Note: the PDK is modified. The flow below ran on ASAP7 with modified .lib files, in which the cells' delays, pin capacitances and power were randomly rescaled. The results are therefore not those of the original ASAP7. The other PDK files (.lef, .gds, wire RC) are unchanged.

==> src/rtl/bin_bcd_7seg_pkg.sv <==
// Shared types and constants for the binary-to-BCD 7-segment display converter.
// Holds the FSM state encoding, the active-low segment patterns (bit6=a .. bit0=g)
// and a helper that maps one BCD digit to its segment pattern.
package bin_bcd_7seg_pkg;

  typedef enum logic [1:0] {
    ST_IDLE = 2'b00,
    ST_CONV = 2'b01,
    ST_FIN  = 2'b10
  } state_t;

  localparam int unsigned BCD_DIGITS = 4;
  localparam int unsigned BCD_W      = 4 * BCD_DIGITS;

  localparam logic [6:0] SEG_BLANK = 7'h7F;
  localparam logic [6:0] SEG_0     = 7'h01;
  localparam logic [6:0] SEG_1     = 7'h4F;
  localparam logic [6:0] SEG_2     = 7'h12;
  localparam logic [6:0] SEG_3     = 7'h06;
  localparam logic [6:0] SEG_4     = 7'h4C;
  localparam logic [6:0] SEG_5     = 7'h24;
  localparam logic [6:0] SEG_6     = 7'h20;
  localparam logic [6:0] SEG_7     = 7'h0F;
  localparam logic [6:0] SEG_8     = 7'h00;
  localparam logic [6:0] SEG_9     = 7'h04;

  // Non-decimal codes cannot come out of a correct conversion; show them blank.
  function automatic logic [6:0] seg_of(input logic [3:0] digit);
    logic [6:0] seg;
    case (digit)
      4'd0:    seg = SEG_0;
      4'd1:    seg = SEG_1;
      4'd2:    seg = SEG_2;
      4'd3:    seg = SEG_3;
      4'd4:    seg = SEG_4;
      4'd5:    seg = SEG_5;
      4'd6:    seg = SEG_6;
      4'd7:    seg = SEG_7;
      4'd8:    seg = SEG_8;
      4'd9:    seg = SEG_9;
      default: seg = SEG_BLANK;
    endcase
    return seg;
  endfunction

endpackage

==> src/rtl/bin_bcd_7seg_seg7_encoder.sv <==
// Purpose: one BCD digit plus blank flag to an active-low 7-segment pattern.
// Latency: purely combinational, zero cycles.
// Backpressure: none; output follows inputs continuously.
module seg7_encoder
  import bin_bcd_7seg_pkg::*;
(
  input  logic [3:0] bcd,
  input  logic       blank,
  output logic [6:0] seg
);

  // Blank overrides the digit so leading zeros go dark.
  always_comb begin
    seg = seg_of(bcd);
    if (blank) seg = SEG_BLANK;
  end

endmodule

==> src/rtl/bin_bcd_7seg.sv <==
// Purpose: converts a 12-bit unsigned sample to four 7-segment digits via double-dabble.
// Latency: start accepted at edge N, digits and done pulse registered at edge N+13.
// Backpressure: start is ignored while busy; no queuing, value is latched at acceptance.
module bin_bcd_7seg
  import bin_bcd_7seg_pkg::*;
#(
  parameter int unsigned WIDTH    = 12,
  parameter int unsigned BLANK_LZ = 1
) (
  input  logic             clk,
  input  logic             rst,
  input  logic             start,
  input  logic [WIDTH-1:0] value,
  output logic             busy,
  output logic             done,
  output logic [6:0]       Disp1,
  output logic [6:0]       Disp2,
  output logic [6:0]       Disp3,
  output logic [6:0]       Disp4
);

  localparam logic [3:0] LAST_ITER = 4'(WIDTH - 1);
  localparam bit         BLANK_EN  = (BLANK_LZ != 0);

  state_t                  state_q, state_d;
  logic [WIDTH-1:0]        bin_q, bin_d;
  logic [BCD_W-1:0]        bcd_q, bcd_d;
  logic [3:0]              cnt_q, cnt_d;
  logic                    busy_q, busy_d;
  logic                    done_q, done_d;
  logic [3:0][6:0]         disp_q, disp_d;

  logic [BCD_W-1:0]        bcd_adj;
  logic [BCD_W+WIDTH-1:0]  shifted;
  logic [3:0]              blank_w;
  logic [3:0][6:0]         seg_w;

  // State register; reset forces IDLE so an in-flight conversion is abandoned.
  always_ff @(posedge clk) begin
    if (rst) state_q <= ST_IDLE;
    else     state_q <= state_d;
  end

  // Next-state: IDLE -> CONV on start, CONV for WIDTH edges, FIN for one edge.
  always_comb begin
    state_d = state_q;
    case (state_q)
      ST_IDLE: if (start) state_d = ST_CONV;
      ST_CONV: if (cnt_q == LAST_ITER) state_d = ST_FIN;
      ST_FIN:  state_d = ST_IDLE;
      default: state_d = ST_IDLE;
    endcase
  end

  // One double-dabble step: bump nibbles >= 5 by 3, then shift {bcd,bin} left.
  always_comb begin
    bcd_adj = bcd_q;
    for (int i = 0; i < BCD_DIGITS; i++) begin
      if (bcd_q[4*i +: 4] >= 4'd5) bcd_adj[4*i +: 4] = bcd_q[4*i +: 4] + 4'd3;
    end
    shifted = {bcd_adj, bin_q} << 1;
  end

  // Leading-zero blanking: a digit goes dark only if it and every digit above it are zero.
  always_comb begin
    blank_w    = 4'b0000;
    blank_w[3] = BLANK_EN && (bcd_q[15:12] == 4'd0);
    blank_w[2] = blank_w[3] && (bcd_q[11:8] == 4'd0);
    blank_w[1] = blank_w[2] && (bcd_q[7:4] == 4'd0);
  end

  genvar g;
  generate
    for (g = 0; g < BCD_DIGITS; g++) begin : g_enc
      seg7_encoder u_enc (
        .bcd   (bcd_q[4*g +: 4]),
        .blank (blank_w[g]),
        .seg   (seg_w[g])
      );
    end
  endgenerate

  // Datapath and output updates per state; digits only move on the FIN edge.
  always_comb begin
    bin_d  = bin_q;
    bcd_d  = bcd_q;
    cnt_d  = cnt_q;
    busy_d = busy_q;
    done_d = 1'b0;
    disp_d = disp_q;
    case (state_q)
      ST_IDLE: begin
        if (start) begin
          bin_d  = value;
          bcd_d  = '0;
          cnt_d  = '0;
          busy_d = 1'b1;
        end
      end
      ST_CONV: begin
        bcd_d = shifted[BCD_W+WIDTH-1:WIDTH];
        bin_d = shifted[WIDTH-1:0];
        cnt_d = cnt_q + 4'd1;
      end
      ST_FIN: begin
        disp_d = seg_w;
        done_d = 1'b1;
        busy_d = 1'b0;
      end
      default: busy_d = 1'b0;
    endcase
  end

  // Datapath registers; reset blanks the display and clears the converter.
  always_ff @(posedge clk) begin
    if (rst) begin
      bin_q  <= '0;
      bcd_q  <= '0;
      cnt_q  <= '0;
      busy_q <= 1'b0;
      done_q <= 1'b0;
      disp_q <= {4{SEG_BLANK}};
    end else begin
      bin_q  <= bin_d;
      bcd_q  <= bcd_d;
      cnt_q  <= cnt_d;
      busy_q <= busy_d;
      done_q <= done_d;
      disp_q <= disp_d;
    end
  end

  assign busy  = busy_q;
  assign done  = done_q;
  assign Disp1 = disp_q[0];
  assign Disp2 = disp_q[1];
  assign Disp3 = disp_q[2];
  assign Disp4 = disp_q[3];

endmodule

==> config.mk <==
export PLATFORM = asap7
export DESIGN_NAME = bin_bcd_7seg
export DESIGN_NICKNAME = d
export VERILOG_FILES = /design/src/rtl/bin_bcd_7seg_pkg.sv /design/src/rtl/bin_bcd_7seg_seg7_encoder.sv /design/src/rtl/bin_bcd_7seg.sv
export SDC_FILE = /design/constraint.sdc
export NUM_CORES = 1
export LEC_CHECK = 0
export ABC_CLOCK_PERIOD_IN_PS = 380
export BUFFER_PORTS_ARGS = -buffer_cell BUFx4_ASAP7_75t_R
export CORE_MARGIN = 1.5
export CORE_UTILIZATION = 25
export CORNER = TC
export DETAILED_ROUTE_END_ITERATION = 12
export PLACE_DENSITY = 0.47
export SLEW_MARGIN = 15
export SYNTH_ARGS = -nofsm -noshare
export SYNTH_HDL_FRONTEND = slang
export SYNTH_SLANG_ARGS = --single-unit
export TC_NLDM_LIB_FILES = /design/modified/asap7sc7p5t_AO_RVT_TT_nldm_211120.lib /design/modified/asap7sc7p5t_INVBUF_RVT_TT_nldm_220122.lib /design/modified/asap7sc7p5t_OA_RVT_TT_nldm_211120.lib /design/modified/asap7sc7p5t_SIMPLE_RVT_TT_nldm_211120.lib /design/modified/asap7sc7p5t_SEQ_RVT_TT_nldm_220123.lib
export TNS_END_PERCENT = 50
==> constraint.sdc <==
# times in ps, capacitances in fF
create_clock -name clk -period 380 [get_ports clk]
set_input_delay 38 -clock clk [delete_from_list [all_inputs] [get_ports clk]]
set_output_delay 38 -clock clk [all_outputs]
set_load 10 [all_outputs]
==> asap7_excerpts/config.mk <==
# From asap7/config.mk (excerpt)
# The design's config.mk overrides what is set with ?=.
export DONT_USE_CELLS          = *x1p*_ASAP7* *xp*_ASAP7*
export DONT_USE_CELLS          += SDF* ICG*
export IO_PLACER_H             ?= M4
export IO_PLACER_V             ?= M5
export PLACE_DENSITY ?= 0.60
export MIN_ROUTING_LAYER       ?= M2
export MIN_CLK_ROUTING_LAYER   ?= M4
export MAX_ROUTING_LAYER       ?= M7
==> asap7_excerpts/tech.lef <==
# From asap7/lef/asap7_tech_1x_201209.lef (excerpt)
LAYER M1
  TYPE ROUTING ;
  DIRECTION VERTICAL ;
  PITCH 0.036 ;
  WIDTH 0.018 ;
END M1
LAYER M2
  TYPE ROUTING ;
  DIRECTION HORIZONTAL ;
  WIDTH 0.018 ;
  PITCH 0.045 0.036 ;
END M2
LAYER M3
  TYPE ROUTING ;
  DIRECTION VERTICAL ;
  PITCH 0.036 ;
  WIDTH 0.018 ;
END M3
LAYER M4
  TYPE ROUTING ;
  DIRECTION HORIZONTAL ;
  PITCH 0.048 ;
  WIDTH 0.024 ;
END M4
LAYER M5
  TYPE ROUTING ;
  DIRECTION VERTICAL ;
  PITCH 0.048 ;
  WIDTH 0.024 ;
END M5
LAYER M6
  TYPE ROUTING ;
  DIRECTION HORIZONTAL ;
  PITCH 0.064 ;
  WIDTH 0.032 ;
END M6
LAYER M7
  TYPE ROUTING ;
  DIRECTION VERTICAL ;
  PITCH 0.064 ;
  WIDTH 0.032 ;
  TYPE ROUTING ;
  DIRECTION VERTICAL ;
END M7
# From asap7/lef/asap7sc7p5t_28_R_1x_220121a.lef (excerpt)
SITE asap7sc7p5t
  CLASS CORE ;
  SIZE 0.054 BY 0.270 ;
END asap7sc7p5t
==> asap7_excerpts/setRC.tcl <==
# From asap7/setRC.tcl (excerpt)
# kohm/um and fF/um, for estimates until the routed wires are extracted.
set_layer_rc -layer M2 -resistance 4.62311E-02 -capacitance 1.84542E-01
set_layer_rc -layer M3 -resistance 3.63251E-02 -capacitance 1.53955E-01
set_layer_rc -layer M4 -resistance 2.03083E-02 -capacitance 1.89434E-01
set_layer_rc -layer M5 -resistance 1.93005E-02 -capacitance 1.71593E-01
set_layer_rc -layer M6 -resistance 1.18619E-02 -capacitance 1.76146E-01
set_layer_rc -layer M7 -resistance 1.25311E-02 -capacitance 1.47030E-01
set_wire_rc -signal -resistance 3.23151E-02 -capacitance 1.73323E-01
set_wire_rc -clock -resistance 5.13971E-02 -capacitance 1.44549E-01
==> asap7_excerpts/modified/cells.lib <==
/* modified .lib (not the original values) */
/* Excerpt of the modified library that the flow read. Cells: for some kinds of gate, the type with
   the most instances after synthesis of run 1. It also covers part of the worst setup path after
   layout of run 1. Some of that path's arcs have their delay table, with only the index points near
   the path's slews and loads. Of an arc's conditions, only those that set its delay on the path are
   kept. The other tables are samples, cut to their first index points. All files have the units and
   conditions of the first. Everything else is left out. */
/* /design/modified/asap7sc7p5t_AO_RVT_TT_nldm_211120.lib (modified) */
library (asap7sc7p5t_AO_RVT_TT_nldm_211120) {
  delay_model : table_lookup;
  capacitive_load_unit (1,ff);
  leakage_power_unit : "1pW";
  time_unit : "1ps";
  voltage_unit : "1V";
  input_threshold_pct_fall : 50;
  input_threshold_pct_rise : 50;
  nom_voltage : 0.7;
  output_threshold_pct_fall : 50;
  output_threshold_pct_rise : 50;
  slew_lower_threshold_pct_fall : 10;
  slew_lower_threshold_pct_rise : 10;
  slew_upper_threshold_pct_fall : 90;
  slew_upper_threshold_pct_rise : 90;
  lu_table_template (delay_template_7x7_x1) {
    variable_1 : input_net_transition;
    variable_2 : total_output_net_capacitance;
  }
  power_lut_template (power_template_7x7_x1) {
    variable_1 : input_transition_time;
    variable_2 : total_output_net_capacitance;
  }
  cell (AO21x1_ASAP7_75t_R) {
    area : 0.08748;
    leakage_power () {
      value : 241.453;
    }
    pin (Y) {
      direction : output;
      function : "(A1 * A2) + (B)";
      max_capacitance : 46.08;
      internal_power () {
        related_pin : "B";
        when : "(!A1 * !A2)";
        rise_power (power_template_7x7_x1) {
          index_1 ("5, 10, 20");
          index_2 ("0.72, 1.44, 2.88");
          values ( \
            "0.108147, 0.112485, 0.116036", \
            "0.103696, 0.107789, 0.11147", \
            "0.0993345, 0.102784, 0.10743" \
          );
        }
      }
    }
    pin (A1) {
      direction : input;
      capacitance : 0.583826;
    }
    pin (A2) {
      direction : input;
      capacitance : 0.598521;
    }
    pin (B) {
      direction : input;
      capacitance : 0.599274;
    }
  }
  cell (AO32x1_ASAP7_75t_R) {
    area : 0.11664;
    pin (Y) {
      direction : output;
      function : "(A1 * A2 * A3) + (B1 * B2)";
      max_capacitance : 46.08;
      timing () {
        related_pin : "B1";
        timing_sense : positive_unate;
        timing_type : combinational;
        when : "(A1 * A2 * !A3 * B2)";
        cell_fall (delay_template_7x7_x1) {
          index_1 ("5, 10, 20");
          index_2 ("2.88, 5.76");
          values ( \
            "49.5719, 62.9811", \
            "51.4674, 64.7811", \
            "55.3594, 68.7706" \
          );
        }
      }
    }
    pin (A1) {
      direction : input;
      capacitance : 0.527519;
    }
    pin (A2) {
      direction : input;
      capacitance : 0.437716;
    }
    pin (A3) {
      direction : input;
      capacitance : 0.488593;
    }
    pin (B1) {
      direction : input;
      capacitance : 0.465204;
    }
    pin (B2) {
      direction : input;
      capacitance : 0.42119;
    }
  }
}
/* /design/modified/asap7sc7p5t_INVBUF_RVT_TT_nldm_220122.lib (modified) */
library (asap7sc7p5t_INVBUF_RVT_TT_nldm_211120) {
  lu_table_template (delay_template_7x7_x1) {
    variable_1 : input_net_transition;
    variable_2 : total_output_net_capacitance;
  }
  cell (BUFx2_ASAP7_75t_R) {
    area : 0.0729;
    leakage_power () {
      value : 316.508;
    }
    pin (Y) {
      direction : output;
      function : "A";
      max_capacitance : 92.16;
    }
    pin (A) {
      direction : input;
      capacitance : 0.464823;
    }
  }
  cell (BUFx6f_ASAP7_75t_R) {
    area : 0.1458;
    pin (Y) {
      direction : output;
      function : "A";
      max_capacitance : 184.32;
      timing () {
        related_pin : "A";
        timing_sense : positive_unate;
        timing_type : combinational;
        cell_fall (delay_template_7x7_x1) {
          index_1 ("40, 80, 160");
          index_2 ("2.88, 5.76, 11.52");
          values ( \
            "24.2736, 26.346, 29.8159", \
            "31.6649, 33.9208, 37.5355", \
            "41.6688, 44.194, 48.1462" \
          );
        }
      }
    }
    pin (A) {
      direction : input;
      capacitance : 1.0465;
    }
  }
  cell (INVx1_ASAP7_75t_R) {
    area : 0.04374;
    leakage_power () {
      value : 113.573;
    }
    pin (Y) {
      direction : output;
      function : "!A";
      max_capacitance : 46.08;
      timing () {
        related_pin : "A";
        timing_sense : negative_unate;
        timing_type : combinational;
        cell_rise (delay_template_7x7_x1) {
          index_1 ("5, 10, 20");
          index_2 ("0.72, 1.44");
          values ( \
            "10.4989, 14.9587", \
            "13.223, 17.6562", \
            "17.6217, 23.2083" \
          );
        }
      }
    }
    pin (A) {
      direction : input;
      capacitance : 0.471145;
    }
  }
}
/* /design/modified/asap7sc7p5t_OA_RVT_TT_nldm_211120.lib (modified) */
library (asap7sc7p5t_OA_RVT_TT_nldm_211120) {
  lu_table_template (delay_template_7x7_x1) {
    variable_1 : input_net_transition;
    variable_2 : total_output_net_capacitance;
  }
  cell (OA211x2_ASAP7_75t_R) {
    area : 0.11664;
    pin (Y) {
      direction : output;
      function : "(A1 * B * C) + (A2 * B * C)";
      max_capacitance : 92.16;
      timing () {
        related_pin : "B";
        timing_sense : positive_unate;
        timing_type : combinational;
        when : "(A1 * A2 * C)";
        cell_fall (delay_template_7x7_x1) {
          index_1 ("5, 10, 20");
          index_2 ("2.88, 5.76, 11.52");
          values ( \
            "64.5135, 75.1199, 92.7858", \
            "67.4489, 77.9927, 95.6528", \
            "72.8623, 83.4776, 101.154" \
          );
        }
      }
    }
    pin (A1) {
      direction : input;
      capacitance : 0.492973;
    }
    pin (A2) {
      direction : input;
      capacitance : 0.522077;
    }
    pin (B) {
      direction : input;
      capacitance : 0.39775;
    }
    pin (C) {
      direction : input;
      capacitance : 0.408499;
    }
  }
  cell (OA21x2_ASAP7_75t_R) {
    area : 0.10206;
    leakage_power () {
      value : 199.161;
    }
    pin (Y) {
      direction : output;
      function : "(A1 * B) + (A2 * B)";
      max_capacitance : 92.16;
    }
    pin (A1) {
      direction : input;
      capacitance : 0.560231;
    }
    pin (A2) {
      direction : input;
      capacitance : 0.59074;
    }
    pin (B) {
      direction : input;
      capacitance : 0.578381;
    }
  }
}
/* /design/modified/asap7sc7p5t_SIMPLE_RVT_TT_nldm_211120.lib (modified) */
library (asap7sc7p5t_SIMPLE_RVT_TT_nldm_211120) {
  lu_table_template (delay_template_7x7_x1) {
    variable_1 : input_net_transition;
    variable_2 : total_output_net_capacitance;
  }
  power_lut_template (power_template_7x7_x1) {
    variable_1 : input_transition_time;
    variable_2 : total_output_net_capacitance;
  }
  cell (AND2x2_ASAP7_75t_R) {
    area : 0.08748;
    leakage_power () {
      value : 175.25;
    }
    pin (Y) {
      direction : output;
      function : "(A * B)";
      max_capacitance : 92.16;
      timing () {
        related_pin : "A";
        timing_sense : positive_unate;
        timing_type : combinational;
        cell_fall (delay_template_7x7_x1) {
          index_1 ("10, 20, 40, 80");
          index_2 ("1.44, 2.88");
          values ( \
            "32.8048, 37.6801", \
            "38.3836, 43.0826", \
            "48.4109, 53.2452", \
            "63.4345, 68.6254" \
          );
        }
      }
    }
    pin (A) {
      direction : input;
      capacitance : 0.352828;
    }
    pin (B) {
      direction : input;
      capacitance : 0.384215;
    }
  }
  cell (NAND2x1_ASAP7_75t_R) {
    area : 0.08748;
    leakage_power () {
      value : 180.646;
    }
    pin (Y) {
      direction : output;
      function : "(!A) + (!B)";
      max_capacitance : 46.08;
      internal_power () {
        related_pin : "B";
        rise_power (power_template_7x7_x1) {
          index_1 ("5, 10, 20");
          index_2 ("0.72, 1.44, 2.88");
          values ( \
            "0.211346, 0.219753, 0.226562", \
            "0.203031, 0.209618, 0.217237", \
            "0.194806, 0.199818, 0.20741" \
          );
        }
      }
    }
    pin (A) {
      direction : input;
      capacitance : 0.752539;
    }
    pin (B) {
      direction : input;
      capacitance : 0.752652;
    }
  }
  cell (NAND2x2_ASAP7_75t_R) {
    area : 0.1458;
    pin (Y) {
      direction : output;
      function : "(!A) + (!B)";
      max_capacitance : 92.16;
      timing () {
        related_pin : "A";
        timing_sense : negative_unate;
        timing_type : combinational;
        cell_fall (delay_template_7x7_x1) {
          index_1 ("40, 80");
          index_2 ("1.44, 2.88, 5.76");
          values ( \
            "21.5662, 26.7005, 35.4161", \
            "26.5002, 33.4947, 44.6454" \
          );
        }
      }
    }
    pin (A) {
      direction : input;
      capacitance : 1.46076;
    }
    pin (B) {
      direction : input;
      capacitance : 1.55004;
    }
  }
  cell (NOR2x1_ASAP7_75t_R) {
    area : 0.08748;
    leakage_power () {
      value : 108.323;
    }
    pin (Y) {
      direction : output;
      function : "(!A * !B)";
      max_capacitance : 46.08;
      timing () {
        related_pin : "A";
        timing_sense : negative_unate;
        timing_type : combinational;
        cell_rise (delay_template_7x7_x1) {
          index_1 ("5, 10");
          index_2 ("0.72, 1.44");
          values ( \
            "14.3391, 18.6737", \
            "16.6621, 21.031" \
          );
        }
      }
    }
    pin (A) {
      direction : input;
      capacitance : 0.841142;
    }
    pin (B) {
      direction : input;
      capacitance : 0.854431;
    }
  }
  cell (OR3x1_ASAP7_75t_R) {
    area : 0.08748;
    leakage_power () {
      value : 224.245;
    }
    pin (Y) {
      direction : output;
      function : "(A) + (B) + (C)";
      max_capacitance : 46.08;
    }
    pin (A) {
      direction : input;
      capacitance : 0.455462;
    }
    pin (B) {
      direction : input;
      capacitance : 0.425858;
    }
    pin (C) {
      direction : input;
      capacitance : 0.426078;
    }
  }
  cell (OR4x1_ASAP7_75t_R) {
    area : 0.10206;
    pin (Y) {
      direction : output;
      function : "(A) + (B) + (C) + (D)";
      max_capacitance : 46.08;
      timing () {
        related_pin : "A";
        timing_sense : positive_unate;
        timing_type : combinational;
        cell_fall (delay_template_7x7_x1) {
          index_1 ("10, 20, 40");
          index_2 ("0.72, 1.44");
          values ( \
            "43.2841, 48.6968", \
            "46.3832, 51.8079", \
            "54.0076, 59.3938" \
          );
        }
      }
    }
    pin (A) {
      direction : input;
      capacitance : 0.459055;
    }
    pin (B) {
      direction : input;
      capacitance : 0.424928;
    }
    pin (C) {
      direction : input;
      capacitance : 0.421788;
    }
    pin (D) {
      direction : input;
      capacitance : 0.436769;
    }
  }
  cell (XNOR2x2_ASAP7_75t_R) {
    area : 0.16038;
    leakage_power () {
      value : 572.42;
    }
    pin (Y) {
      direction : output;
      function : "(A * B) + (!A * !B)";
      max_capacitance : 92.16;
      timing () {
        related_pin : "A";
        timing_sense : positive_unate;
        timing_type : combinational;
        when : "B";
        cell_rise (delay_template_7x7_x1) {
          index_1 ("5, 10");
          index_2 ("1.44, 2.88");
          values ( \
            "33.963, 39.6948", \
            "35.7537, 41.4848" \
          );
        }
      }
    }
    pin (A) {
      direction : input;
      capacitance : 0.992108;
    }
    pin (B) {
      direction : input;
      capacitance : 0.959155;
    }
  }
}
/* /design/modified/asap7sc7p5t_SEQ_RVT_TT_nldm_220123.lib (modified) */
library (asap7sc7p5t_SEQ_RVT_TT_nldm_220123) {
  lu_table_template (delay_template_7x7) {
    variable_1 : input_net_transition;
    variable_2 : total_output_net_capacitance;
  }
  power_lut_template (passive_power_template_7x1) {
    variable_1 : input_transition_time;
  }
  cell (DFFHQNx1_ASAP7_75t_R) {
    area : 0.2916;
    leakage_power () {
      value : 402.04;
    }
    pin (QN) {
      direction : output;
      function : "IQN";
      max_capacitance : 46.08;
      timing () {
        related_pin : "CLK";
        timing_sense : non_unate;
        timing_type : rising_edge;
        cell_rise (delay_template_7x7) {
          index_1 ("20, 40");
          index_2 ("2.88, 5.76, 11.52");
          values ( \
            "56.9242, 68.6343, 89.4326", \
            "61.6839, 73.3902, 94.2005" \
          );
        }
      }
    }
    pin (CLK) {
      direction : input;
      capacitance : 0.474736;
      internal_power () {
        when : "(!D * !QN)";
        fall_power (passive_power_template_7x1) {
          index_1 ("5, 10, 20");
          values ( \
            "0.625482, 0.621741, 0.615312" \
          );
        }
      }
    }
    pin (D) {
      direction : input;
      capacitance : 0.558822;
    }
    ff (IQN,IQNN) {
      clocked_on : "CLK";
      next_state : "!D";
    }
  }
}
Results with the modified .lib:
[The excerpt's cells in the synthesized netlist of run 1]
Cells by type
  DFFHQNx1: count 85, area 24.786 µm²
  NAND2x1: count 54, area 4.724 µm²
  INVx1: count 51, area 2.231 µm²
  AO21x1: count 40, area 3.499 µm²
  BUFx2: count 33, area 2.406 µm²
  OA21x2: count 28, area 2.858 µm²
  AND2x2: count 21, area 1.837 µm²
  OR3x1: count 12, area 1.050 µm²
  AO32x1: count 10, area 1.166 µm²
  NOR2x1: count 10, area 0.875 µm²
  OA211x2: count 9, area 1.050 µm²
  XNOR2x2: count 5, area 0.802 µm²
  BUFx6f: count 2, area 0.292 µm²
  OR4x1: count 2, area 0.204 µm²
  NAND2x2: count 1, area 0.146 µm²
  other types (18): count 89, area 10.818 µm²
  total: count 452, area 58.743 µm²

[Cell delays on the worst setup path of the routed design of run 1]
Loads are pin plus wire capacitance. Wire resistance can move a delay away from a plain table lookup.
Start of the path
  path type: register to register
  launch clock arrival: 55.7 ps
Arcs
  DFFHQNx1: timing arc CLK->QN, edges rise->rise, input wire delay 0.0 ps, slew at the input 22.7 ps, fanout 5, load 4.16 fF, arc delay 62.7 ps, arrival at the output 118.4 ps
  NAND2x2: timing arc A->Y, edges rise->fall, input wire delay 0.2 ps, slew at the input 43.2 ps, fanout 2, load 1.16 fF, arc delay 20.9 ps, arrival at the output 139.5 ps
  OA211x2: timing arc B->Y, edges fall->fall, input wire delay 0.1 ps, slew at the input 18.8 ps, fanout 4, load 4.02 fF, arc delay 76.2 ps, arrival at the output 215.9 ps
  BUFx6f: timing arc A->Y, edges fall->fall, input wire delay 0.2 ps, slew at the input 40.9 ps, fanout 3, load 1.82 fF, arc delay 23.7 ps, arrival at the output 239.7 ps
  AO32x1: timing arc B1->Y, edges fall->fall, input wire delay 0.2 ps, slew at the input 7.1 ps, fanout 5, load 3.12 fF, arc delay 51.3 ps, arrival at the output 291.2 ps
  AND2x2: timing arc A->Y, edges fall->fall, input wire delay 0.4 ps, slew at the input 37.5 ps, fanout 2, load 1.28 fF, arc delay 46.6 ps, arrival at the output 338.2 ps
  OA21x2: timing arc A1->Y, edges fall->fall, input wire delay 0.1 ps, slew at the input 15.2 ps, fanout 2, load 1.10 fF, arc delay 42.3 ps, arrival at the output 380.5 ps
  OR4x1: timing arc A->Y, edges fall->fall, input wire delay 0.0 ps, slew at the input 16.6 ps, fanout 1, load 0.74 fF, arc delay 45.5 ps, arrival at the output 426.0 ps
End of the path
  arrival: 426.1 ps
  required time: 431.0 ps
  path slack: 4.9 ps

Results with the modified .lib:
==> impl.org, run 1 <==
** Die
- Row generation in the floorplan step produced 56 rows.
- Vertical extent of the die :: 18.3 um
- The die is around 18 um wide.
- Overall die area :: about 340 um^2
- The core region is between 200 and 250 um^2.
- Initial cell density of the core :: 0.254
- During I/O placement, the number of pins put on the boundary was 45.

** Timing
- Worst-margin pin slew :: around 100 ps
- Setup violations remaining at the end of the flow were counted as 0.
- Across the routed clock network, the largest skew measured is ~4.3 ps.
- The routed design could run at a clock period as short as between 300 and 400 ps.
- Setup repair after global routing could not meet its margin everywhere.
- Fmax :: roughly 2.7 GHz
- The total count of max-transition violations in the final report came to 0.
- In the finished design, the share of the clock period the worst path needs comes to 0.987.
- Max-slew headroom :: 0.679
- Fin. Hold Viols :: 0
- Setup ws final :: between 4 and 5 ps

** Final layout
- Area growth, synth to finish :: 19.5%
- Highest-count cells in the layout ignoring fill and taps :: 85 x DFFHQNx1_ASAP7_75t_R, 53 x NAND2x1_ASAP7_75t_R, 53 x BUFx4_ASAP7_75t_R
- Final design area excluding fillers :: between 70 and 80 um^2
- The number of antenna diodes in the final layout is 0.
- Final nets :: 537
- In the final layout, the share of cells above drive strength 1 is 0.372.
- Leaving out fill and tap cells, the most frequent cell in the layout is DFFHQNx1_ASAP7_75t_R.

** GRT
- After global routing the overflow that remains totals 0.
- All-layer global routing usage :: 0.0409
- Largest net degree at the start of global routing :: 24
- Global-route wire length before repair :: 1.81 mm
- Via count of the first global-routing pass :: 3,719

** Worst setup path
- The worst setup path is captured at a register.
- For the worst setup path, the data required time is between 400 and 500 ps.
- The worst setup path is launched from a register.
- Data on the critical path arrives at its endpoint at roughly 430 ps.
- WS Path Type :: register to register
- Of all nets on the critical path, the largest fanout is 5.

** Pwr
- Total power consumption of the routed design :: approximately 0.0005 W
- IR drop worst, VDD :: around 1.6 mV
- Leakage :: about 140 nW
- Dividing total power by cell area gives a power density of between 7000 and 8000 nW/um^2.

** Clock network
- CTS Buf Count :: 9
- Post_cts resized :: 0
- For this design, the CTS-stage hold fixing added 0 buffers.
- CTS tree :: built
- Clock Latency Late Sink :: ~58 ps
- Clock net sink count :: 85
- In this run the number of H-tree levels came out at 3.
- Clock edge transition at the registers on the reported setup and hold paths :: between 20 and 25 ps
- CTS root buffer :: BUFx4_ASAP7_75t_R
- Maximum count of clock buffers along a single path :: 2

** Yosys
- Most frequently used flop master after synthesis :: DFFHQNx1_ASAP7_75t_R
- After technology mapping, the gate count stands at between 400 and 500.
- Synth warn :: 1
- Synthesis instantiated 33 different standard cells from the library.
- For this run, the register share of the synthesized area comes to 0.422.
- Synth Net Count :: roughly 470
- Fraction of registers with async set or reset after synthesis :: 0
- Total standard cell area after synthesis :: about 59 um^2
- Syn Area/Cell :: approximately 0.13 um^2
- Count of state elements after synthesis :: 85

** Detailed routing
- In the routed design, unresolved DRC markers number 0.
- After detailed routing, the total wire length is 1.13 mm.
- The routed layout has between 3,000 and 4,000 vias.
- The detail route stage leaves a number of antenna-violating nets equal to 0.
- In this run, the number of DRC markers left after iteration 0 of detailed routing was 100.
- In the routed layout, each cell is associated on average with a via count of approximately 6.1.
- Routed wire per std cell :: roughly 1.8 um
- Detailed-routing iteration count for the pre-antenna-repair pass :: 4

** Place
- At the end of routability-driven placement, the weighted congestion stood at 0.523.
- Worst Setup Slack post-DPL :: ~3.3 ps
- Input and output buffers added on the ports amount to 44.
- Summed over all nets, the half-perimeter wirelength after detailed placement is about 850 um.
- Dpl cell area :: 68.1 um^2

** Min path
- Hold WC Path Type :: input port to register

** Job
- Number of max-cap violations :: 0

** Status
- Run status :: completed
## metal layers
metal	track usage	wire length, um
M5	0.0126	32
M6	0	0
M3	0.0740	512
M4	0.0165	69
M7	0	0
M2	0.0976	515
## per-stage QoR
step           hold WS (ps)  cells   util  TNS [ps]
2_1_floorplan          53.1    452      -         0
3_3_place_gp           54.4    621  0.295         0
3_5_place_dp           54.8    621  0.295         0
4_1_cts                26.3    637  0.303         0
5_1_grt                27.0    639  0.304     -5.93
6_report               28.1    639  0.304         0
## synth_stat cells, types with 4 or more instances
| cell type | count | area (um^2) |
|---|---|---|
| OR3x1_ASAP7_75t_R | 12 | 1.05 |
| AND2x2_ASAP7_75t_R | 21 | 1.84 |
| AO221x1_ASAP7_75t_R | 4 | 0.583 |
| OR2x2_ASAP7_75t_R | 6 | 0.525 |
| DFFHQNx1_ASAP7_75t_R | 85 | 24.8 |
| AND3x1_ASAP7_75t_R | 15 | 1.31 |
| OA21x2_ASAP7_75t_R | 28 | 2.86 |
| AO22x1_ASAP7_75t_R | 14 | 1.84 |
| AO21x1_ASAP7_75t_R | 40 | 3.50 |
| OA22x2_ASAP7_75t_R | 5 | 0.729 |
| XNOR2x2_ASAP7_75t_R | 5 | 0.802 |
| BUFx2_ASAP7_75t_R | 33 | 2.41 |
| OA211x2_ASAP7_75t_R | 9 | 1.05 |
| OAI22x1_ASAP7_75t_R | 16 | 2.33 |
| AND4x1_ASAP7_75t_R | 4 | 0.408 |
| NAND2x1_ASAP7_75t_R | 54 | 4.72 |
| INVx2_ASAP7_75t_R | 5 | 0.292 |
| AO32x1_ASAP7_75t_R | 10 | 1.17 |
| NOR2x1_ASAP7_75t_R | 10 | 0.875 |
| OAI21x1_ASAP7_75t_R | 8 | 0.933 |
| INVx1_ASAP7_75t_R | 51 | 2.23 |
## logic make-up (layout without fill, tap and decap cells)
logic type,Yosys count,after routing,share of synthesized area
and+or+nand+nor,128,128,0.196
DFF,85,85,0.422
buffers and inverters,92,167,0.0903
AOI/OAI and AO/OA,140,140,0.273
xor gates and xnor gates,7,7,0.0191
## worst max-delay path, stage by stage (launching register included)
cell,delay [ps]
DFFHQNx1_ASAP7_75t_R,63
NAND2x2_ASAP7_75t_R,21
OA211x2_ASAP7_75t_R,76
BUFx6f_ASAP7_75t_R,24
AO32x1_ASAP7_75t_R,51
AND2x2_ASAP7_75t_R,47
OA21x2_ASAP7_75t_R,42
OR4x1_ASAP7_75t_R,45
## cell type report
cell class	count	area, um^2
fillers	1050	161
inverters	56	2.52
flip-flops and latches	85	24.8
well taps	112	3.27
repair buffers	95	9.01
clock inverters	7	1.01
multi-input cells	275	28.7
clock buffers	9	0.919
## where the power goes
group          internal [W]   total, W  switching [W]
clock network     0.0000714   0.000166      0.0000944
logic             0.0000241  0.0000423      0.0000180
registers          0.000291   0.000294     0.00000275
## timing repair
| item | CTS | global route |
|---|---|---|
| endpoints found under the setup margin | 1 | 7 |
| pin swaps | 1 | 2 |
| cloned | 0 | 0 |
| setup buffers | 0 | 2 |
## worst paths after layout
| kind | from | endpoint | slack [ps] | cells past startpoint |
|---|---|---|---|---|
| max | state_q[1] | register | 5 | 7 |
| min | rst | cnt_q[2] | 28 | 3 |
| max reg2reg | state_q[1] | register | 5 | 7 |
| min reg2reg | bin_q[9] | bin_q[9] | 55 | 1 |
Note: power is estimated with default switching activity, not from simulation.
==> run 2: changes to the inputs <==
--- a/config.mk
+++ b/config.mk
@@ -5,13 +5,13 @@
 export SDC_FILE = /design/constraint.sdc
 export NUM_CORES = 1
 export LEC_CHECK = 0
-export ABC_CLOCK_PERIOD_IN_PS = 380
 export BUFFER_PORTS_ARGS = -buffer_cell BUFx4_ASAP7_75t_R
 export CORE_MARGIN = 1.5
 export CORE_UTILIZATION = 25
 export CORNER = TC
 export DETAILED_ROUTE_END_ITERATION = 12
 export PLACE_DENSITY = 0.47
+export SETUP_SLACK_MARGIN = 20.0
 export SLEW_MARGIN = 15
 export SYNTH_ARGS = -nofsm -noshare
 export SYNTH_HDL_FRONTEND = slang
Results with the modified .lib:
==> run 2 against run 1 <==
First-iteration DRC count is 24% higher. Clock power barely moved. Sequential power about the same. Critical path type unchanged. Largest cell class unchanged. Highest routed layer unchanged. Via count rose by 1.6%.
==> impl.org, run 2 (synthesis gave the netlist of run 1 again) <==
** GRT
- For this run, global-route usage on M2 was measured as 0.0951.
- The first global-routing pass estimated 1.83 mm of wire.
- Global routing usage on M3 :: 0.0791
- Global route hottest layer :: M2
- M4 track demand over resource :: 0.0167
- Global-route congestion overflow total :: 0
- All-layer global routing usage :: 0.0416
- Largest net degree at the start of global routing :: 24
- The via count of the first global-routing pass is approximately 3,800.

** Clock network
- Maximum count of clock buffers along a single path :: 2
- The later pin in the worst-skew pair is clocked with a latency of approximately 57 ps.
- H-tree Lvls :: 3
- Total of hold buffers inserted after clock tree synthesis :: 0
- CTS placed an instance of BUFx4_ASAP7_75t_R at the clock tree root.
- Clock-pin slew was measured on the worst setup and hold paths at between 20 and 25 ps.
- CTS Buf Count :: 9
- CTS saw 85 sinks.
- TritonCTS built the clock tree.

** Die
- For this configuration, the core starts out at a cell density of 0.254.
- I/O pins :: 45
- The die is around 18 um tall.
- The floorplan step defined a core boundary enclosing ~230 um^2.
- Die X :: approximately 18 um
- After floorplanning, the core was divided into 56 placement rows.
- The floorplan step defined a die boundary enclosing between 300 and 400 um^2.

** Detailed routing
- Detailed Route WL :: between 1 and 1.5 mm
- Via/cell ratio :: 6.09
- Routed vias :: between 3,000 and 4,000
- Antenna Nets Post-Route :: 0
- DRC marker count from the first detailed-route iteration :: roughly 120
- DRC Markers :: 0
- The pre-antenna-repair detailed-routing pass consisted of 4 iterations.
- After detailed routing, the average wire length per cell comes to 1.74 um.
- For this block, wires on M2 add up to ~500 um.
- The routed design uses ~540 um of M3 wire.
- Routed length on M4 :: between 60 and 70 um

** Timing
- Worst-margin pin slew :: about 110 ps
- Setup violations remaining at the end of the flow were counted as 0.
- Max-slew headroom :: 0.660
- The total count of max-transition violations in the final report was 0.
- Fin. Hold Viols :: 0
- On the final layout, the worst clock skew is 3.39 ps.
- Dividing the final minimum period by the clock period gives 0.968.
- Fmax :: roughly 2.7 GHz
- Setup repair after global routing could not meet its margin everywhere.
- Final critical-path required period :: about 370 ps
- Setup ws final :: between 10 and 15 ps
- Sum of negative setup slack :: 0 ps

** Worst setup path
- For the worst setup path, the data required time is 431 ps.
- On the critical path, the stage with the largest delay is an instance of OA211x2_ASAP7_75t_R.
- Crit-path max FO :: 4
- Endpoint kind of the worst setup timing path :: register
- Arrival @ worst endpoint :: ~420 ps
- Worst-path cell chain :: NAND2x2 > OA211x2 > BUFx3 > AO32x1 > AND2x2 > OA21x2 > OR4x1
- WS Path Type :: register to register
- Crit. Startpoint :: state_q[1]
- For the worst flop-to-flop path, the logic depth is 7.
- The largest single stage delay on the critical path is 71 ps.
- STA classifies the critical path startpoint as a register.
- Setup slack of the worst register-to-register path :: about 12 ps
- Reg2reg start :: state_q[1]

** Final layout
- Area growth, synth to finish :: 22.2%
- Area occupied by registers :: 24.8 um^2
- Fraction of layout instances using a drive strength above 1 :: 0.394
- The layout has ~1,100 filler cells.
- Highest-count cells in the layout ignoring fill and taps :: 85 x DFFHQNx1_ASAP7_75t_R, 62 x BUFx3_ASAP7_75t_R, 53 x INVx1_ASAP7_75t_R, 53 x NAND2x1_ASAP7_75t_R, 53 x BUFx4_ASAP7_75t_R
- Footprint of the multi-input gates :: just under 30 um^2
- Count of inserted antenna diode cells :: 0
- After the last flow step, the layout net total stands at about 550.
- Most common cell after layout, fill and taps aside :: DFFHQNx1_ASAP7_75t_R

** Pwr
- Power comes to ~0.00050 W.
- Power spread over the standard cell area amounts to roughly 7000 nW/um^2.
- IR drop worst, VDD :: 1.80 mV
- In this run the static leakage power is roughly 150 nW.

** Job
- Max-cap violations in this run came to 0.

** Place
- Worst Setup Slack post-DPL :: ~2.1 ps
- The count of buffers added on input and output ports is 44.
- Half-perimeter wire length of the detailed placement result :: around 860 um
- Global placer's final weighted congestion :: about 0.52

** Min path
- Hold WC Path Type :: input port to register

** Status
- Run status :: completed
run 2: changes by cell type in the layout (fill, tap and decap cells not counted), sizes merged:
| cell | previous run | this run |
|---|---|---|
| BUF | 104 | 118 |
run 2: timing repair:
| action | 4_1_cts | 5_1_grt |
|---|---|---|
| setup buffers | 5 | 13 |
| resized for setup | 2 | 9 |
| endpoints found under the setup margin | 16 | 19 |
| pin swaps | 6 | 13 |
run 2: worst min-delay path by stage:
stage,endpoint,start,slack (ps),depth (start not counted)
2_1_floorplan,bin_q[10],bin_q[10],53,1
3_3_place_gp,bin_q[10],bin_q[10],55,1
3_5_place_dp,bin_q[9],bin_q[9],55,1
4_1_cts,cnt_q[2],rst,27,3
5_1_grt,cnt_q[2],rst,29,3
6_report,cnt_q[2],rst,29,3
run 2: area by class of cell:
class | instances | area share
clock buffers | 9 | 0.0128
well taps | 112 | 0.0455
clock inverters | 7 | 0.0140
multi-input cells | 275 | 0.403
repair buffers | 109 | 0.144
flip-flops and latches | 85 | 0.345
inverters | 56 | 0.0351
run 2: where the power goes:
part           leakage [nW]  switching, W  internal (W)
Clock                  3.98     0.0000933     0.0000721
Combinational           110     0.0000181     0.0000248
Sequential             32.3    0.00000270      0.000291
Total                   146      0.000114      0.000388
run 2: routing by layer:
| layer | part of all wire | vias to the layer above |
|---|---|---|
| M5 | 0.025 | 0 |
| M2 | 0.44 | 2109 |
| M7 | 0 | - |
| M3 | 0.48 | 139 |
| M4 | 0.055 | 35 |
| M6 | 0 | 0 |
| M1 | - | 1697 |
run 2: per-stage QoR:
stage	instances	area [um^2]	util	hold WS, ps
after global placement	619	67.9	0.294	54.5
after detailed placement	619	67.9	0.294	54.9
final	653	71.8	0.311	28.9
after CTS	640	70.3	0.304	26.9
after global routing	653	71.8	0.311	28.8
after floorplan	452	58.8	-	53.1
run 2: critical path, delay by kind of cell, from the launching register on:
kind	cells	cell delay, ps
AOI/OAI and AO/OA	3	165
and+or+nand+nor	3	113
DFF	1	60
buffers and inverters	1	24
==> run 3: changes to the inputs <==
--- a/config.mk
+++ b/config.mk
@@ -5,7 +5,7 @@
 export SDC_FILE = /design/constraint.sdc
 export NUM_CORES = 1
 export LEC_CHECK = 0
-export BUFFER_PORTS_ARGS = -buffer_cell BUFx4_ASAP7_75t_R
+export BUFFER_PORTS_ARGS = -buffer_cell BUFx2_ASAP7_75t_R
 export CORE_MARGIN = 1.5
 export CORE_UTILIZATION = 25
 export CORNER = TC
Results with the modified .lib:
==> run 3 against run 2 <==
Worst hold slack got worse by 4.2 ps. Clock power about the same. Final cell count decreased by 0.92%. Critical path type unchanged. Largest power group unchanged.
==> impl.org, run 3 (synthesis gave the netlist of run 1 again) <==
** Status
- The flow ran to the end, and the final reports show no timing, DRC or antenna violations.

** Die
- Pin placement for this block handled 45 I/O pins.
- Vertical extent of the die :: 18.3 um
- The floorplan step defined a die boundary enclosing approximately 340 um^2.
- The core region is around 230 um^2.
- The die is between 15 and 20 um wide.
- Initial cell density of the core :: 0.254
- In this run the core area contains 56 standard-cell rows.

** Place
- Dpl cell area :: roughly 67 um^2
- After legalization and detailed placement, the total HPWL measured between 800 and 900 um.
- Input and output buffers added on the ports amount to 44.
- Global placer's final weighted congestion :: 0.529

** Detailed routing
- Detailed Route WL :: 1.12 mm
- Once detail routing completed, the nets flagged for antenna violations numbered 0.
- Routed length on M4 :: just over 70 um
- The detailed router put a total of around 490 um of wire on M2.
- DRC Markers :: 0
- Detailed-routing iteration count for the pre-antenna-repair pass :: 4
- For this block, the via count after detailed routing is 4,011.
- DRC marker count from the first detailed-route iteration :: 164
- After detailed routing, the M3 layer carries about 530 um of wire.
- After detailed routing, the number of vias per cell comes to 6.20.
- Routed wire per std cell :: 1.73 um

** Min path
- WHS Endpoint :: cnt_q[2]
- Hold WC Path Type :: input port to register
- The worst hold path was traced through 3 stages.
- Startpoint of the most critical hold path :: rst

** Timing
- The total count of max-transition violations in the final report came to 0.
- The total count of hold-check failures in the final report is 0.
- For the final routed database, the setup TNS stands at 0 ps.
- Number of setup violations in the final report :: 0
- The clock arrives with about 3.5 ps of skew.
- Worst-margin pin slew :: about 110 ps
- The worst pin sits at a relative slew slack of 0.657.
- Final critical-path required period :: 371 ps
- RSZ-0062 raised after global routing :: true
- Of the available clock period, the critical path in the final layout requires 0.975.
- Fmax :: around 2.7 GHz

** Final layout
- Highest-count cells in the layout ignoring fill and taps :: 85 x DFFHQNx1_ASAP7_75t_R, 58 x BUFx3_ASAP7_75t_R, 53 x NAND2x1_ASAP7_75t_R
- Final design area excluding fillers :: 69.6 um^2
- Compared with the post-synthesis result, the final layout area differs by 18.5%.
- The repair_antennas step left the layout with diodes totalling 0.
- Filler instances :: 1,078
- Most common cell after layout, fill and taps aside :: DFFHQNx1_ASAP7_75t_R
- Footprint of the multi-input gates :: 28.9 um^2
- Area occupied by registers :: roughly 25 um^2
- Final nets :: 545
- Fraction of layout instances using a drive strength above 1 :: 0.391

** Worst setup path
- Worst-path cell chain :: NAND2x2 > OA211x2 > AO32x1 > OA211x2 > OA21x2 > AO221x1
- Peak per-stage delay on the critical path :: 73 ps
- Crit path buffers/inverters :: 0
- In this design, the critical path's most frequently occurring cell is OA211x2_ASAP7_75t_R.
- The cell family contributing the most delay on the critical path is compound AO/OA/AOI/OAI gates.
- In this run the critical register-to-register path is launched from state_q[1].
- Critical Path Source Type :: register
- The setup path with the least slack is of type register to register.
- Of all nets on the critical path, the largest fanout is 5.
- Across all register-to-register paths, the minimum setup slack is about 9.4 ps.
- The slowest stage of the critical path is the OA211x2_ASAP7_75t_R cell.
- Critical path required time :: between 400 and 500 ps
- The number of cells on the worst reg-to-reg path is 6.
- The worst setup path is captured at a register.
- Arrival @ worst endpoint :: about 420 ps

** Clock network
- CTS tree :: built
- Total of hold buffers inserted after clock tree synthesis :: 0
- Clock tree synthesis inserted a total of 9 buffers.
- The longest clock path from root to sink contains 2 buffers.
- CTS root buffer :: BUFx4_ASAP7_75t_R
- Clock net sink count :: 85
- After clock tree synthesis, the clock-pin slew on the worst setup and hold paths is roughly 22 ps.
- Clock latency on the worst-skew pair, taken at its later pin, is around 56 ps.
- H-tree Lvls :: 3

** GRT
- The first global-routing pass estimated approximately 1.8 mm of wire.
- In the global route stage, M2 resource usage came out at 0.0966.
- Via count of the first global-routing pass :: just under 4,000
- Entering global routing, the biggest net connects 24 pins.
- In this run the most used layer during global routing was M2.
- In the global route stage, M3 resource usage came out at 0.0782.
- Global-route congestion overflow total :: 0
- In the global route stage, overall resource usage came out at 0.0413.
- M4 track demand over resource :: 0.0156

** Pwr
- VDD sags by at most 1.55 mV.
- Cell Pwr Density :: about 7000 nW/um^2
- Leakage :: 134 nW

** Job
- Number of max-cap violations :: 0
-- run 3: cell count changes in the layout (fill, tap and decap cells not counted), sizes merged --
cell     change
BUF          -6
INV          +1
CKINVDC      -1
-- run 3: cell type report --
| class | instances | area share |
|---|---|---|
| sequential | 85 | 0.356 |
| clock buffer | 9 | 0.0132 |
| clock inverter | 7 | 0.0117 |
| multi-input combinational | 275 | 0.415 |
| timing repair buffer | 103 | 0.121 |
| tap | 112 | 0.0469 |
| inverter | 56 | 0.0366 |
-- run 3: tightest hold or removal path: cells and delay by family --
kind                   cells  cell delay, ps
AO/OA/AOI/OAI              1              16
buffers and inverters      2              38
-- run 3: through the flow --
step / instances / setup WS (ps) / power, W / hold WS, ps / util
2_1_floorplan: 452 / 6.63 / 0.000337 / 53.1 / -
3_3_place_gp: 619 / 5.11 / 0.000346 / 54.4 / 0.288
3_5_place_dp: 619 / 2.04 / 0.000346 / 54.7 / 0.288
4_1_cts: 641 / 6.14 / 0.000504 / 22.9 / 0.298
5_1_grt: 647 / 0.525 / 0.000512 / 24.7 / 0.301
6_report: 647 / 9.36 / 0.000499 / 24.8 / 0.301
-- run 3: worst max path at each step --
stage	to	start	cells after the start
2_1_floorplan	register	state_q[1]	8
4_1_cts	register	state_q[1]	6
3_3_place_gp	register	state_q[1]	6
5_1_grt	register	state_q[1]	6
6_report	register	state_q[1]	6
3_5_place_dp	register	state_q[1]	6
-- run 3: per-layer routing --
| layer | vias up | part of all wire |
|---|---|---|
| M6 | 0 | 0 |
| M3 | 163 | 0.47 |
| M2 | 2130 | 0.44 |
| M7 | - | 0 |
| M4 | 33 | 0.063 |
| M1 | 1685 | - |
| M5 | 0 | 0.024 |
-- run 3: power breakdown --
group          total [W]  internal [W]  leakage (nW)  switching, W
logic          0.0000401     0.0000220          98.0     0.0000179
clock network   0.000165     0.0000718          4.02     0.0000929
registers       0.000294      0.000291          32.3    0.00000280
total           0.000499      0.000385           134      0.000114
-- run 3: repair_timing --
| item | 4_1_cts | 5_1_grt |
|---|---|---|
| setup buffers | 6 | 6 |
| resized for setup | 1 | 6 |
| endpoints found under the setup margin | 10 | 23 |
| pin swaps | 5 | 7 |
